## src/rtl/uart_cmd_parser.sv

```systemverilog
// Byte-stream command packet parser: frames 0xA5-synced checksummed packets into pixel, cfg and start actions.
// Optional inter-byte timeout is enabled by defining UART_CMD_TIMEOUT_EN.
module uart_cmd_parser #(
    parameter int ADDR_WIDTH     = 17,
    parameter int TIMEOUT_CYCLES = 100000
) (
    input  logic                  clk,
    input  logic                  reset,
    input  logic [7:0]            rx_data,
    input  logic                  rx_valid,
    output logic                  mem_wr_en,
    output logic [ADDR_WIDTH-1:0] mem_wr_addr,
    output logic [7:0]            mem_wr_data,
    output logic                  cfg_wr_en,
    output logic [7:0]            cfg_addr,
    output logic [7:0]            cfg_data,
    output logic                  start_pulse,
    output logic                  busy,
    output logic                  pkt_ok,
    output logic                  pkt_err,
    output logic [1:0]            err_code
);

    typedef enum logic [2:0] {
        ST_HUNT, ST_CMD, ST_LEN_LO, ST_LEN_HI, ST_PAYLOAD, ST_CHK
    } state_t;

    state_t                state_r;
    logic [7:0]            cmd_r;
    logic [7:0]            len_lo_r;
    logic [15:0]           cnt_r;
    logic [7:0]            chk_r;
    logic [7:0]            cfg_buf_addr_r;
    logic [7:0]            cfg_buf_data_r;
    logic [ADDR_WIDTH-1:0] wr_addr_cnt_r;
    logic [15:0]           len_s;
    logic                  timeout_s;

    function automatic logic len_legal(input logic [7:0] cmd, input logic [15:0] len);
        case (cmd)
            8'h01:   return 1'b1;
            8'h02:   return (len == 16'd2);
            8'h03:   return (len == 16'd0);
            default: return 1'b0;
        endcase
    endfunction

    assign len_s = {rx_data, len_lo_r};

`ifdef UART_CMD_TIMEOUT_EN
    localparam int TW = (TIMEOUT_CYCLES > 2) ? $clog2(TIMEOUT_CYCLES) : 1;
    logic [TW-1:0] idle_cnt_r;

    // Expiry only when no byte arrives this cycle; a coinciding byte wins.
    always_comb begin
        if ((state_r != ST_HUNT) && !rx_valid && (idle_cnt_r == TW'(TIMEOUT_CYCLES - 1))) begin
            timeout_s = 1'b1;
        end else begin
            timeout_s = 1'b0;
        end
    end

    // Idle counter: clears on any byte, counts only inside a packet.
    always_ff @(posedge clk) begin
        if (reset || rx_valid || (state_r == ST_HUNT) || timeout_s) begin
            idle_cnt_r <= {TW{1'b0}};
        end else begin
            idle_cnt_r <= idle_cnt_r + {{(TW-1){1'b0}}, 1'b1};
        end
    end
`else
    assign timeout_s = 1'b0;
`endif

    // Packet FSM with all outputs registered; pulse outputs default low every cycle.
    always_ff @(posedge clk) begin
        if (reset) begin
            state_r        <= ST_HUNT;
            cmd_r          <= 8'h00;
            len_lo_r       <= 8'h00;
            cnt_r          <= 16'h0000;
            chk_r          <= 8'h00;
            cfg_buf_addr_r <= 8'h00;
            cfg_buf_data_r <= 8'h00;
            wr_addr_cnt_r  <= {ADDR_WIDTH{1'b0}};
            mem_wr_en      <= 1'b0;
            mem_wr_addr    <= {ADDR_WIDTH{1'b0}};
            mem_wr_data    <= 8'h00;
            cfg_wr_en      <= 1'b0;
            cfg_addr       <= 8'h00;
            cfg_data       <= 8'h00;
            start_pulse    <= 1'b0;
            busy           <= 1'b0;
            pkt_ok         <= 1'b0;
            pkt_err        <= 1'b0;
            err_code       <= 2'd0;
        end else begin
            mem_wr_en   <= 1'b0;
            cfg_wr_en   <= 1'b0;
            start_pulse <= 1'b0;
            pkt_ok      <= 1'b0;
            pkt_err     <= 1'b0;
            if (rx_valid) begin
                case (state_r)
                    ST_HUNT: begin
                        if (rx_data == 8'hA5) begin
                            state_r       <= ST_CMD;
                            busy          <= 1'b1;
                            wr_addr_cnt_r <= {ADDR_WIDTH{1'b0}};
                        end else begin
                            state_r <= ST_HUNT;
                        end
                    end
                    ST_CMD: begin
                        cmd_r   <= rx_data;
                        chk_r   <= rx_data;
                        state_r <= ST_LEN_LO;
                    end
                    ST_LEN_LO: begin
                        len_lo_r <= rx_data;
                        chk_r    <= chk_r ^ rx_data;
                        state_r  <= ST_LEN_HI;
                    end
                    ST_LEN_HI: begin
                        chk_r <= chk_r ^ rx_data;
                        if (!len_legal(cmd_r, len_s)) begin
                            state_r  <= ST_HUNT;
                            busy     <= 1'b0;
                            pkt_err  <= 1'b1;
                            err_code <= 2'd2;
                        end else if (len_s == 16'd0) begin
                            state_r <= ST_CHK;
                        end else begin
                            cnt_r   <= len_s;
                            state_r <= ST_PAYLOAD;
                        end
                    end
                    ST_PAYLOAD: begin
                        chk_r <= chk_r ^ rx_data;
                        cnt_r <= cnt_r - 16'd1;
                        if (cmd_r == 8'h01) begin
                            mem_wr_en     <= 1'b1;
                            mem_wr_addr   <= wr_addr_cnt_r;
                            mem_wr_data   <= rx_data;
                            wr_addr_cnt_r <= wr_addr_cnt_r + {{(ADDR_WIDTH-1){1'b0}}, 1'b1};
                        end else if (cnt_r == 16'd2) begin
                            cfg_buf_addr_r <= rx_data;
                        end else begin
                            cfg_buf_data_r <= rx_data;
                        end
                        if (cnt_r == 16'd1) begin
                            state_r <= ST_CHK;
                        end else begin
                            state_r <= ST_PAYLOAD;
                        end
                    end
                    ST_CHK: begin
                        state_r <= ST_HUNT;
                        busy    <= 1'b0;
                        if (rx_data == chk_r) begin
                            pkt_ok <= 1'b1;
                            if (cmd_r == 8'h02) begin
                                cfg_wr_en <= 1'b1;
                                cfg_addr  <= cfg_buf_addr_r;
                                cfg_data  <= cfg_buf_data_r;
                            end else if (cmd_r == 8'h03) begin
                                start_pulse <= 1'b1;
                            end else begin
                                start_pulse <= 1'b0;
                            end
                        end else begin
                            pkt_err  <= 1'b1;
                            err_code <= 2'd1;
                        end
                    end
                    default: begin
                        state_r <= ST_HUNT;
                        busy    <= 1'b0;
                    end
                endcase
            end else if (timeout_s) begin
                state_r  <= ST_HUNT;
                busy     <= 1'b0;
                pkt_err  <= 1'b1;
                err_code <= 2'd3;
            end else begin
                state_r <= state_r;
            end
        end
    end

endmodule

```

## config.mk

```make
export PLATFORM = ihp-sg13g2
export DESIGN_NAME = uart_cmd_parser
export DESIGN_NICKNAME = d
export VERILOG_FILES = /design/src/rtl/uart_cmd_parser.sv
export SDC_FILE = /design/constraint.sdc
export NUM_CORES = 1
export LEC_CHECK = 0
export ABC_AREA = 1
export BUFFER_PORTS_ARGS = -buffer_cell sg13g2_buf_2
export CAP_MARGIN = 15
export CORE_ASPECT_RATIO = 1.25
export CORE_MARGIN = 20
export CORE_UTILIZATION = 30
export DETAILED_ROUTE_END_ITERATION = 7
export GPL_ROUTABILITY_DRIVEN = 0
export SLEW_MARGIN = 10
export SYNTH_ARGS = -nofsm -noshare
export SYNTH_HDL_FRONTEND = slang
export SYNTH_SLANG_ARGS = --single-unit
```

## constraint.sdc

```tcl
create_clock -name clk -period 1.4 [get_ports clk]
set_clock_uncertainty 0.2 [all_clocks]
set_input_delay 0.28 -clock clk [delete_from_list [all_inputs] [get_ports clk]]
set_output_delay 0.28 -clock clk [all_outputs]
set_load 0.005 [all_outputs]
```

# Word level (Yosys, flattened, before mapping)
# Cells that the tools add are included.
# word_totals
register_bits,125
out_inout_bits,49
# classes
addsub,2
n_eq_ne,19
n_mux,32
bitwise,8
reduce_logical,24
# ops
op,n
17-bit two-way mux,2
17-bit one-hot mux with 2 select lines,1
"16-bit by 2-bit equality test with 1-bit output, second input constant",2
16-bit two-way mux,2
16-bit one-hot mux with 2 select lines,1
4-bit AND reduction,7
"17-bit by 1-bit adder with 17-bit output, second input constant",1
"16-bit by 1-bit equality test with 1-bit output, second input constant",1
"8-bit by 2-bit equality test with 1-bit output, second input constant",2
16-bit zero test,1
8-bit one-hot mux with 2 select lines,1
"16-bit by 1-bit subtractor with 16-bit output, second input constant",1
1-bit two-way mux,15
3-bit one-hot mux with 5 select lines,1
"2-bit != test, second input constant",6
3-bit OR reduction,4
"8-bit by 1-bit equality test with 1-bit output, second input constant",1
8-bit equality test,1
"8-bit equality test, second input constant",1
2-bit nonzero test,4
8-bit XOR,1
1-bit inverter,7
"3-bit by 2-bit equality test with 1-bit output, second input constant",2
"3-bit equality test, second input constant",2
12 further kinds,18

# Logic depth before layout (Yosys ltp)
# Gate-level depths: netlist of run 1.
# logic_depth
word_depth,8
mapped_depth,16

# Least setup slack after synthesis of run 1
# OpenSTA, ideal clock, no wires.
# synth_timing
kind,input -> register
from,input rx_data[0]
to,register cnt_r[14]
setup_time_ns,0.121
arrival_time_ns,1.187
required_time_ns,1.079
path_slack_ns,-0.108
cell_stages,16
n_path_buf,3
path_cell_list,buf_8 > inv_8 > nand2_1 > nor3_2 > nand2_1 > nor2_2 > nand2_2 > nand2_2 > nand2_2 > nand2_2 > buf_8 > nand2_2 > buf_8 > nand2_2 > nand2_2 > nor2_2
# synth_via
elab_chain_cells,7
# synth_lines
item,line_no,text
"start, declared",9,"input logic [7:0] rx_data,"
16-bit by 2-bit equality test with 1-bit output / 16-bit zero test (equally long branches),"42, 43, 131",
1-bit one-hot mux with 3 select lines,40,case (cmd)
1-bit two-way mux,104,case (state_r)
1-bit two-way mux,103,if (rx_valid) begin
1-bit two-way mux,77,if (reset) begin
2-bit != test (no line),-,
4-bit AND reduction (no line) *,-,
"end signal, assigned",134,cnt_r <= len_s;
"end signal, assigned",140,cnt_r <= cnt_r - 16'd1;
"end, declared",31,logic [15:0] cnt_r;
# Mark *: on every way between the ends. The rest lies on a longest branch, timed or not. The select of a mux whose other input is x is not followed.
# A chain may end at the register's enable or synchronous reset.

# Worst setup path after layout of run 1
# layout_timing
from,register cmd_r[3]
to,register wr_addr_cnt_r[6]
# layout_via
elab_chain_cells,3
# layout_lines
item,line_no,text
"start, declared",29,logic [7:0] cmd_r;
"start signal, assigned",115,cmd_r <= rx_data;
8-bit by 1-bit equality test with 1-bit output,141,if (cmd_r == 8'h01) begin
2-bit != test (no line),-,
4-bit AND reduction (no line),-,
"end signal, assigned",85,wr_addr_cnt_r <= {ADDR_WIDTH{1'b0}};
"end signal, assigned",109,wr_addr_cnt_r <= {ADDR_WIDTH{1'b0}};
"end signal, assigned",145,"wr_addr_cnt_r <= wr_addr_cnt_r + {{(ADDR_WIDTH-1){1'b0}}, 1'b1};"
"end, declared",35,logic [ADDR_WIDTH-1:0] wr_addr_cnt_r;
# Every way passes these cells.

==> reports/summary.txt, run 1 <==
Drt drc = 0
Post-Route Hold Slack = 0.0363 ns
Most common cell after layout, fill and taps aside = sg13g2_buf_1
Number of clock buffers inserted by TritonCTS = 49
Die area = 0.0581 mm^2
Sw frac = 16.7%
Max-fanout violation count = 1
Max-slew headroom = 89.1%
Maximum number of pins on one net before global-route repair = 17
Cells on worst reg2reg path = 10
Hold crit path type = input port to register
Initial DRC count = 266
Worst-path clk slew = 0.02 ns
Power per cell area = 595 mW/mm^2
Area of placed instances = 0.0146 mm^2
Ordered list of cells on the worst path = nor2_2 -> nand2_2 -> nor2_2 -> nand2_2 -> a21oi_1 -> nand2_2 -> buf_4 -> nor3_2 -> a21oi_2 -> nor3_1
Run status = finished, violations left
Die Height = 265 um
Critical path class = register to register
Final HPWL from detailed placement = 19400 um
Final worst slack = -0.113 ns
WHS Path Cells = 4
Static leakage = 1490 nW
Initial standard-cell utilization of the core = 30.8%
Total global routing overflow = 0
Type of element capturing the critical path = register
Number of setup violations in the final report = 61
Fraction of layout cells with a size suffix above 1 = 28.9%
Path length in cells of the critical path = 10
Count of filler cells inserted in the layout = 2418
Residual antenna-violating net count after detailed routing = 0
Post-synthesis cell type count = 35
Root buffer cell = sg13g2_buf_8
Sinks on Clock Net = 125
Via count of the first global-routing pass = 6201
Syn avg cell area = 15.3 um^2
Period utilization = 108%
Tap cells = 0
Yosys synthesis warning count = 1
Total Power = 10.2 mW
Internal Dissipation = 8.46 mW
Pins Over Slew Limit = 0
Last element of the critical path = wr_addr_cnt_r[6]
Proportion of power drawn by combinational gates = 4.5%
Max-cap violation count = 0
Number of buffer and inverter instances along the worst setup path = 1
Worst stage delay on the critical path = 0.18 ns
Number of ports placed on the die boundary = 60
Critical Path AT = 1.53 ns
CTS tree = built
Failing checks = fanout limit, setup timing
Worst setup path start = cmd_r[3]
Unrepaired setup endpoints after global routing = yes
Largest registers in the final layout = mem_wr_addr x17, wr_addr_cnt_r x17, cnt_r x16
Launching point of the worst reg2reg path = cmd_r[3]
Metal4 layer wire length in the routed design = 802 um
Average via count per standard cell = 5.14
Synth Register Bits = 125
CTS Buffer Depth = 3
Cell area after synthesis = 0.0121 mm^2
Cell repeated most along the worst path = sg13g2_nand2_2
Top library cells by usage in the layout, fill and taps aside = sg13g2_buf_1, sg13g2_tiehi, sg13g2_dfrbpq_1
Antenna diode instance count = 0
# nets final = 1209
Crit path launch type = register
Sequential element share of the synthesized area = 50.6%
Number of rows created at floorplan = 58
Req. time, crit path = 1.42 ns
Antenna violations before repair = 0
Wire length on Metal2 = 15300 um
Chip width = 220 um
Minimum period implied by the final worst setup slack = 1.51 ns
Number of H-tree levels = 5
Peak ir drop on the vdd network = 12.1 mV
Portion of total power attributed to the clock network = 47.0%
Area growth, synth to finish = 41.1%
TritonRoute pass-1 iters = 6
CP max FO = 4
Final WL = 26300 um
Core box area = 0.0393 mm^2
Via count = 6168
Register-to-register setup slack = -0.11 ns
Buffers on Ports = 59
Sequential group share of total power = 48.5%
Highest-delay cell along the critical path = sg13g2_dfrbpq_2
Worst slew pin tran = 0.274 ns
First-pass GRT wire length = 39800 um
Reg2reg end = wr_addr_cnt_r[6]
Highest clock rate = 661 MHz
Syn Inst Count = 790
Top_reg_cell synth = sg13g2_dfrbpq_1
Net load switching power = 1.70 mW
Final hold vios = 0
Highest metal layer with signal wires = Metal4
Routed length on Metal3 = 10200 um
Family of cells with the greatest summed delay on the critical path = simple AND/OR/NAND/NOR gates
Clock network latency to the later pin of the worst-skew pair = 0.37 ns
Wire per inst = 21.9 um
Fin area = 0.0171 mm^2
All-Layer GR Usage = 5.96%
## worst min-delay path, delay by kind of cell
family,cells,cell delay (ns)
buffers and inverters,2,0.16
AOI/OAI and AO/OA,2,0.14
## power by group through the flow
stage	registers (mW)	clock network [mW]	logic [mW]
after floorplan	4.96	0	0.276
after global placement	4.96	0	0.395
after detailed placement	4.96	0	0.400
after CTS	4.92	4.83	0.422
after global routing	4.93	5.03	0.510
final	4.93	4.78	0.454
## cell type report
class | instances | area (um^2) | area share [%]
clock buffers | 49 | 1500 | 8.81
inverters | 111 | 673 | 3.94
tie cells | 125 | 907 | 5.31
repair buffers | 278 | 2840 | 16.6
flip-flops and latches | 125 | 6130 | 35.9
multi-input cells | 508 | 5000 | 29.3
clock inverters | 3 | 16.3 | 0.0957
## synthesized netlist by cell type (5+ instances only)
library cell       n  share of area (%)
sg13g2_a21oi_1   107                8.0
sg13g2_buf_1      19                1.1
sg13g2_buf_2       5               0.37
sg13g2_buf_8      14                2.7
sg13g2_dfrbpq_1  125                 51
sg13g2_inv_1     100                4.5
sg13g2_inv_2       5               0.30
sg13g2_inv_4       5               0.45
sg13g2_nand2_1   108                6.5
sg13g2_nand2_2    27                2.4
sg13g2_nand3_1    36                2.7
sg13g2_nor2_1     63                3.8
sg13g2_nor2_2     17                1.5
sg13g2_nor2b_1     9               0.67
sg13g2_nor2b_2     6               0.63
sg13g2_nor3_1     16                1.2
sg13g2_nor3_2      7               0.94
sg13g2_nor4_1      5               0.45
sg13g2_o21ai_1    76                5.7
sg13g2_xor2_1      8               0.96
## how the worst min path moves through the flow
stage | start | to | slack [ns]
floorplan | cmd_r[5] | cmd_r[5] | 0.07
global placement | cfg_buf_data_r[0] | cfg_buf_data_r[0] | 0.08
detailed placement | mem_wr_addr[7] | mem_wr_addr[7] | 0.08
CTS | rx_data[6] | mem_wr_data[6] | 0.02
global route | rx_data[6] | mem_wr_data[6] | 0.005
finish | rx_data[6] | mem_wr_data[6] | 0.04
## metrics by stage
step	worst slack, ns	instances	utilization [%]	setup TNS (ns)
4_1_cts	-0.0499	1188	41.8	-0.807
2_1_floorplan	-0.102	914	-	-1.10
6_report	-0.113	1199	43.5	-2.07
3_3_place_gp	-0.348	1115	37.1	-14.28
3_5_place_dp	-0.337	1115	37.1	-15.84
5_1_grt	-0.225	1199	43.5	-9.30
## routing by layer
layer   global-route usage, %  up-vias
Metal3                   8.47      128
Metal2                   16.3     2699
Metal4                0.00763        0
Metal1                      -     3341
Metal5                      0        -
## logic make-up (layout without fill, tap and decap cells)
kind of cell,count (synthesis),after routing,share of synthesized area [%]
DFF,125,125,50.6
other,1,125,0.0600
and+or+nand+nor,309,309,22.5
buffers and inverters,156,441,11.2
xor gates and xnor gates,11,11,1.32
AOI/OAI and AO/OA,188,188,14.3
## what timing repair did
action                     4_1_cts  5_1_grt
setup endpoints to repair       79      110
hold endpoints to repair         1        0
setup buffers                   20       17
hold buffers                     1        0
resized for setup               26       97
pin swaps                        6       35
No activity file was read; power rests on OpenSTA's default activity.
==> run 2: changes to the inputs <==
--- a/config.mk
+++ b/config.mk
@@ -13,6 +13,8 @@
 export CORE_UTILIZATION = 30
 export DETAILED_ROUTE_END_ITERATION = 7
 export GPL_ROUTABILITY_DRIVEN = 0
+export PLACE_DENSITY = 0.48
+export SKIP_CTS_REPAIR_TIMING = 1
 export SLEW_MARGIN = 10
 export SYNTH_ARGS = -nofsm -noshare
 export SYNTH_HDL_FRONTEND = slang
==> constraint.sdc (replaced) <==
create_clock -name clk -period 1.7 [get_ports clk]
set_clock_uncertainty 0.2 [all_clocks]
set_input_delay 0.34 -clock clk [delete_from_list [all_inputs] [get_ports clk]]
set_output_delay 0.34 -clock clk [all_outputs]
set_load 0.005 [all_outputs]
==> run 2 against run 1 <==
Effect of this change: the flow finishes with violations (fanout limit); final cell count down 8.7%; first-iteration DRC count down 29%; global-route usage fell by 0.27 points; maximum frequency is 2.5% lower; register-to-register slack better by 0.26 ns; sequential cell count stayed put; die area is the same; setup slack gained 0.26 ns; critical path type unchanged.
==> reports/summary.txt, run 2 (synthesis results as in run 1) <==
Minimum period implied by the final worst setup slack = 1.55 ns
Max-slew headroom = 90.7%
Number of ports placed on the die boundary = 60
Final hold vios = 0
Power per cell area = 538 mW/mm^2
Critical Path AT = 1.60 ns
Critical path class = register to register
Type of element capturing the critical path = register
Failing checks = fanout limit
CTS tree = built
Max-fanout violation count = 1
Launching point of the worst reg2reg path = state_r[0]
Average via count per standard cell = 5.08
Chip width = 220 um
Final WL = 24200 um
Crit path launch type = register
Internal Dissipation = 6.92 mW
Sw frac = 16.3%
Drt drc = 0
Buffers on Ports = 59
Initial DRC count = 189
First-pass GRT wire length = 37900 um
Sink of the worst hold path = mem_wr_data[5]
Sequential group share of total power = 49.0%
Worst slew pin tran = 0.234 ns
Residual antenna-violating net count after detailed routing = 0
Total global routing overflow = 0
Pins Over Slew Limit = 0
Largest registers in the final layout = mem_wr_addr x17, wr_addr_cnt_r x17, cnt_r x16
Cells on worst reg2reg path = 12
Register-to-register setup slack = 0.15 ns
Area of combinational cells with multiple inputs = 0.00461 mm^2
# nets final = 1105
Final-layout setup total negative slack = 0 ns
Die Height = 265 um
WHS Path Cells = 3
Net load switching power = 1.35 mW
Maximum number of pins on one net before global-route repair = 17
Critical hold path startpoint = rx_data[5]
Tap cells = 0
Antenna violations before repair = 0
Highest clock rate = 644 MHz
Static leakage = 1550 nW
Period utilization = 91.3%
Core box area = 0.0393 mm^2
Initial standard-cell utilization of the core = 30.8%
Count of filler cells inserted in the layout = 2597
Peak ir drop on the vdd network = 10.1 mV
Number of clock buffers inserted by TritonCTS = 49
Req. time, crit path = 1.75 ns
TritonRoute pass-1 iters = 4
Max-cap violation count = 0
Post-Route Hold Slack = 0.0696 ns
Worst setup path start = state_r[0]
Antenna diode instance count = 0
Hold crit path type = input port to register
Fraction of layout cells with a size suffix above 1 = 19.9%
Clock network latency to the later pin of the worst-skew pair = 0.37 ns
Number of rows created at floorplan = 58
Root buffer cell = sg13g2_buf_8
Reg2reg end = cfg_buf_addr_r[1]
Sequential cell area = 0.00612 mm^2
Portion of total power attributed to the clock network = 47.3%
Via count of the first global-routing pass = 5910
Top library cells by usage in the layout, fill and taps aside = sg13g2_dfrbpq_1, sg13g2_tiehi, sg13g2_nand2_1, sg13g2_a21oi_1, sg13g2_inv_1
Area growth, synth to finish = 27.1%
Sinks on Clock Net = 125
Number of H-tree levels = 5
Number of setup violations in the final report = 0
Proportion of power drawn by combinational gates = 3.7%
CTS Buffer Depth = 3
Die area = 0.0581 mm^2
Via count = 5565
Run status = finished, violations left
Wire per inst = 22.1 um
All-Layer GR Usage = 5.69%
Worst-path clk slew = 0.02 ns
Final HPWL from detailed placement = 18800 um
CP max FO = 8
==> run 2: worst max-delay path: stages (launching register included) <==
cell and delay [ns]:
sg13g2_dfrbpq_1 0.21, sg13g2_nor2_2 0.09, sg13g2_inv_2 0.05, sg13g2_nor2_2 0.10, sg13g2_inv_4 0.07, sg13g2_nor2_2 0.07, sg13g2_inv_2 0.05, sg13g2_nor2_1 0.10
sg13g2_nand3b_1 0.11, sg13g2_buf_4 0.11, sg13g2_buf_2 0.11, sg13g2_o21ai_1 0.11, sg13g2_a21oi_1 0.05
==> run 2: how the worst max path moves through the flow <==
stage / to / slack [ns] / depth (start not counted)
global placement: wr_addr_cnt_r[10] / -0.05 / 9
global route: wr_addr_cnt_r[15] / -0.0008 / 10
CTS: wr_addr_cnt_r[10] / 0.05 / 9
finish: cfg_buf_addr_r[1] / 0.15 / 12
detailed placement: wr_addr_cnt_r[10] / -0.1 / 9
floorplan: cnt_r[14] / 0.13 / 16
==> run 2: per-layer routing <==
metal	GRT usage [%]	wire length, um	vias up
Metal4	0.0229	136	0
Metal1	-	-	3140
Metal5	0	0	-
Metal2	14.1	13600	2391
Metal3	9.16	10500	34
==> run 2: through the flow <==
step                      setup slack (ns)  power (mW)  util [%]  instance area, um^2  instances
after floorplan                      0.132        4.30         -                13000        914
after global placement             -0.0525        4.38      35.1                13800       1032
after detailed placement           -0.0997        4.38      35.1                13800       1033
after CTS                           0.0467        8.34      38.9                15300       1085
after global routing             -0.000817        8.55      39.2                15400       1095
final                                0.148        8.28      39.2                15400       1095
==> run 2: final cells by class <==
type / instances / share of cell area [%]
Clock buffer: 49 / 9.78
Clock inverter: 3 / 0.106
Inverter: 111 / 4.25
Multi-Input combinational cell: 508 / 30.0
Sequential cell: 125 / 39.8
Tie cell: 125 / 5.90
Timing Repair Buffer: 174 / 10.2
==> run 2: power by group through the flow <==
stage	Sequential [mW]	Clock [mW]	Combinational (mW)
floorplan	4.08	0	0.223
global placement	4.09	0	0.296
detailed placement	4.09	0	0.296
CTS	4.06	3.99	0.297
global route	4.06	4.15	0.347
finish	4.06	3.92	0.305
==> run 3: changes to the inputs <==
--- a/config.mk
+++ b/config.mk
@@ -9,11 +9,12 @@
 export BUFFER_PORTS_ARGS = -buffer_cell sg13g2_buf_2
 export CAP_MARGIN = 15
 export CORE_ASPECT_RATIO = 1.25
-export CORE_MARGIN = 20
 export CORE_UTILIZATION = 30
 export DETAILED_ROUTE_END_ITERATION = 7
 export GPL_ROUTABILITY_DRIVEN = 0
+export GPL_TIMING_DRIVEN = 0
 export PLACE_DENSITY = 0.48
+export RECOVER_POWER = 50
 export SKIP_CTS_REPAIR_TIMING = 1
 export SLEW_MARGIN = 10
 export SYNTH_ARGS = -nofsm -noshare
==> run 3 against run 2 <==
Effect of this change: the flow finishes with violations (hold timing, fanout limit); largest cell class unchanged; global-route usage increased by 0.93 points; maximum frequency decreased by 6.0%; first-iteration DRC count increased by 61%; utilization increased by 0.90 points; clock power about the same.
==> reports/summary.txt, run 3 (synthesis results as in run 1) <==
Static leakage = 1570 nW
Most common cell after layout, fill and taps aside = sg13g2_tiehi
Final WL = 27500 um
TritonRoute pass-1 iters = 4
Area growth, synth to finish = 32.3%
Worst stage delay on the critical path = 0.19 ns
Portion of total power attributed to the clock network = 47.0%
Clock network latency to the later pin of the worst-skew pair = 0.37 ns
First-pass GRT wire length = 41100 um
Initial DRC count = 304
Minimum period implied by the final worst setup slack = 1.65 ns
Final HPWL from detailed placement = 20900 um
Post-Route Hold Slack = -0.00322 ns
Req. time, crit path = 1.75 ns
Die area = 0.0557 mm^2
Maximum number of pins on one net before global-route repair = 17
Pins Over Slew Limit = 0
Wire length on Metal2 = 15400 um
Highest-delay cell along the critical path = sg13g2_dfrbpq_2
Number of rows created at floorplan = 59
Number of H-tree levels = 5
Worst-path clk slew = 0.02 ns
Max-slew headroom = 89.0%
Sink of the worst hold path = cfg_buf_addr_r[5]
Run status = finished, violations left
Average via count per standard cell = 5.23
Total Power = 8.32 mW
CTS tree = built
Proportion of power drawn by combinational gates = 4.2%
Residual antenna-violating net count after detailed routing = 0
Top library cells by usage in the layout, fill and taps aside = sg13g2_tiehi, sg13g2_buf_1, sg13g2_dfrbpq_1
Metal4 layer wire length in the routed design = 1290 um
Reg2reg end = cfg_buf_addr_r[2]
Routed length on Metal3 = 10800 um
Antenna violations before repair = 0
WHS Path Cells = 3
Final core utilization = 40.1%
Final-layout setup total negative slack = 0 ns
Die Height = 260 um
Number of ports placed on the die boundary = 60
Drt drc = 0
Max-cap violation count = 0
Net load switching power = 1.36 mW
Area of placed instances = 0.0137 mm^2
Number of clock buffers inserted by TritonCTS = 49
Power per cell area = 520 mW/mm^2
Buffers on Ports = 50
Hold crit path type = input port to register
Via count of the first global-routing pass = 5907
Failing checks = hold timing, fanout limit
Fin area = 0.0160 mm^2
CP max FO = 8
Core box area = 0.0399 mm^2
Launching point of the worst reg2reg path = state_r[0]
Tap cells = 0
Root buffer cell = sg13g2_buf_8
Highest clock rate = 606 MHz
Sequential group share of total power = 48.8%
Count of filler cells inserted in the layout = 2586
Sinks on Clock Net = 125
Via count = 5787
Ordered list of cells on the worst path = nor2_2 -> inv_2 -> nor2_2 -> buf_8 -> buf_16 -> inv_8 -> nor2_2 -> inv_2 -> nor2_2 -> nand3b_1 -> buf_4 -> buf_1 -> buf_1 -> o21ai_1 -> a21oi_1
Fraction of layout cells with a size suffix above 1 = 17.6%
All-Layer GR Usage = 6.63%
Number of setup violations in the final report = 0
Critical path class = register to register
Final hold vios = 1
Critical Path AT = 1.70 ns
# nets final = 1116
Type of element capturing the critical path = register
Critical hold path startpoint = rx_data[5]
Wire per inst = 24.9 um
Sw frac = 16.4%
Period utilization = 97.1%
Max-fanout violation count = 1
Crit path launch type = register
Worst slew pin tran = 0.275 ns
Initial standard-cell utilization of the core = 30.3%
Unrepaired setup endpoints after global routing = yes
Internal Dissipation = 6.96 mW
Antenna diode instance count = 0
Register-to-register setup slack = 0.05 ns
Cell repeated most along the worst path = sg13g2_nor2_2
Peak ir drop on the vdd network = 7.87 mV
Chip width = 215 um
Largest registers in the final layout = mem_wr_addr x17, wr_addr_cnt_r x17, cnt_r x16
CTS Buffer Depth = 3
Cells on worst reg2reg path = 15
Total global routing overflow = 0
[run 3: cell types whose count changed in the layout (fill, tap and decap cells not counted), moves of 10 or more]
cell | before | now
sg13g2_buf_2 | 79 | 16
sg13g2_buf_1 | 80 | 124
sg13g2_dfrbpq_1 | 125 | 115
sg13g2_dfrbpq_2 | 0 | 10
sg13g2_buf_8 | 38 | 51
[run 3: how the worst max path moves through the flow]
stage | startpoint | end | depth (start not counted)
4_1_cts | state_r[1] | cnt_r[9] | 17
5_1_grt | cnt_r[9] | cfg_buf_addr_r[2] | 11
3_3_place_gp | rx_data[1] | wr_addr_cnt_r[12] | 11
6_report | state_r[0] | cfg_buf_addr_r[2] | 15
2_1_floorplan | rx_data[0] | cnt_r[14] | 16
3_5_place_dp | rx_data[4] | cnt_r[13] | 17
[run 3: power groups by stage]
stage | clock network (mW) | registers (mW) | logic, mW
floorplan | 0 | 4.08 | 0.223
global placement | 0 | 4.09 | 0.298
detailed placement | 0 | 4.09 | 0.315
CTS | 3.98 | 4.06 | 0.316
global route | 4.13 | 4.06 | 0.395
finish | 3.91 | 4.06 | 0.348
[run 3: routing by layer]
layer   up-vias  GRT usage [%]  part of all wire (%)
Metal1     3165              -                     -
Metal3      100           9.78                    39
Metal2     2519           17.2                    56
Metal5        -              0                  0.18
Metal4        3          0.162                   4.7
[run 3: final cells by class]
cell class	instances	area (um^2)	area share [%]
Multi-Input combinational cell	508	4650	29.0
Clock buffer	49	1500	9.40
Timing Repair Buffer	141	1440	9.02
Buffer	44	680	4.25
Tie cell	125	907	5.67
Sequential cell	125	6140	38.4
Inverter	111	664	4.15
Clock inverter	3	16.3	0.102
[run 3: critical path: cells and delay by family, from the launching register on]
kind            cells  cell delay (ns)
flops               1             0.19
simple gates        5             0.41
compound gates      2             0.17
buf+inv             8             0.55
[run 3: through the flow]
| stage | std cells | hold WS, ns | setup WS (ns) |
|---|---|---|---|
| 6_report | 1106 | -0.00322 | 0.0496 |
| 5_1_grt | 1106 | 0.00133 | -0.0784 |
| 4_1_cts | 1053 | -0.0575 | -0.476 |
| 3_5_place_dp | 1001 | 0.0796 | -0.825 |
| 3_3_place_gp | 964 | 0.0770 | -0.133 |
| 2_1_floorplan | 914 | 0.0660 | 0.132 |
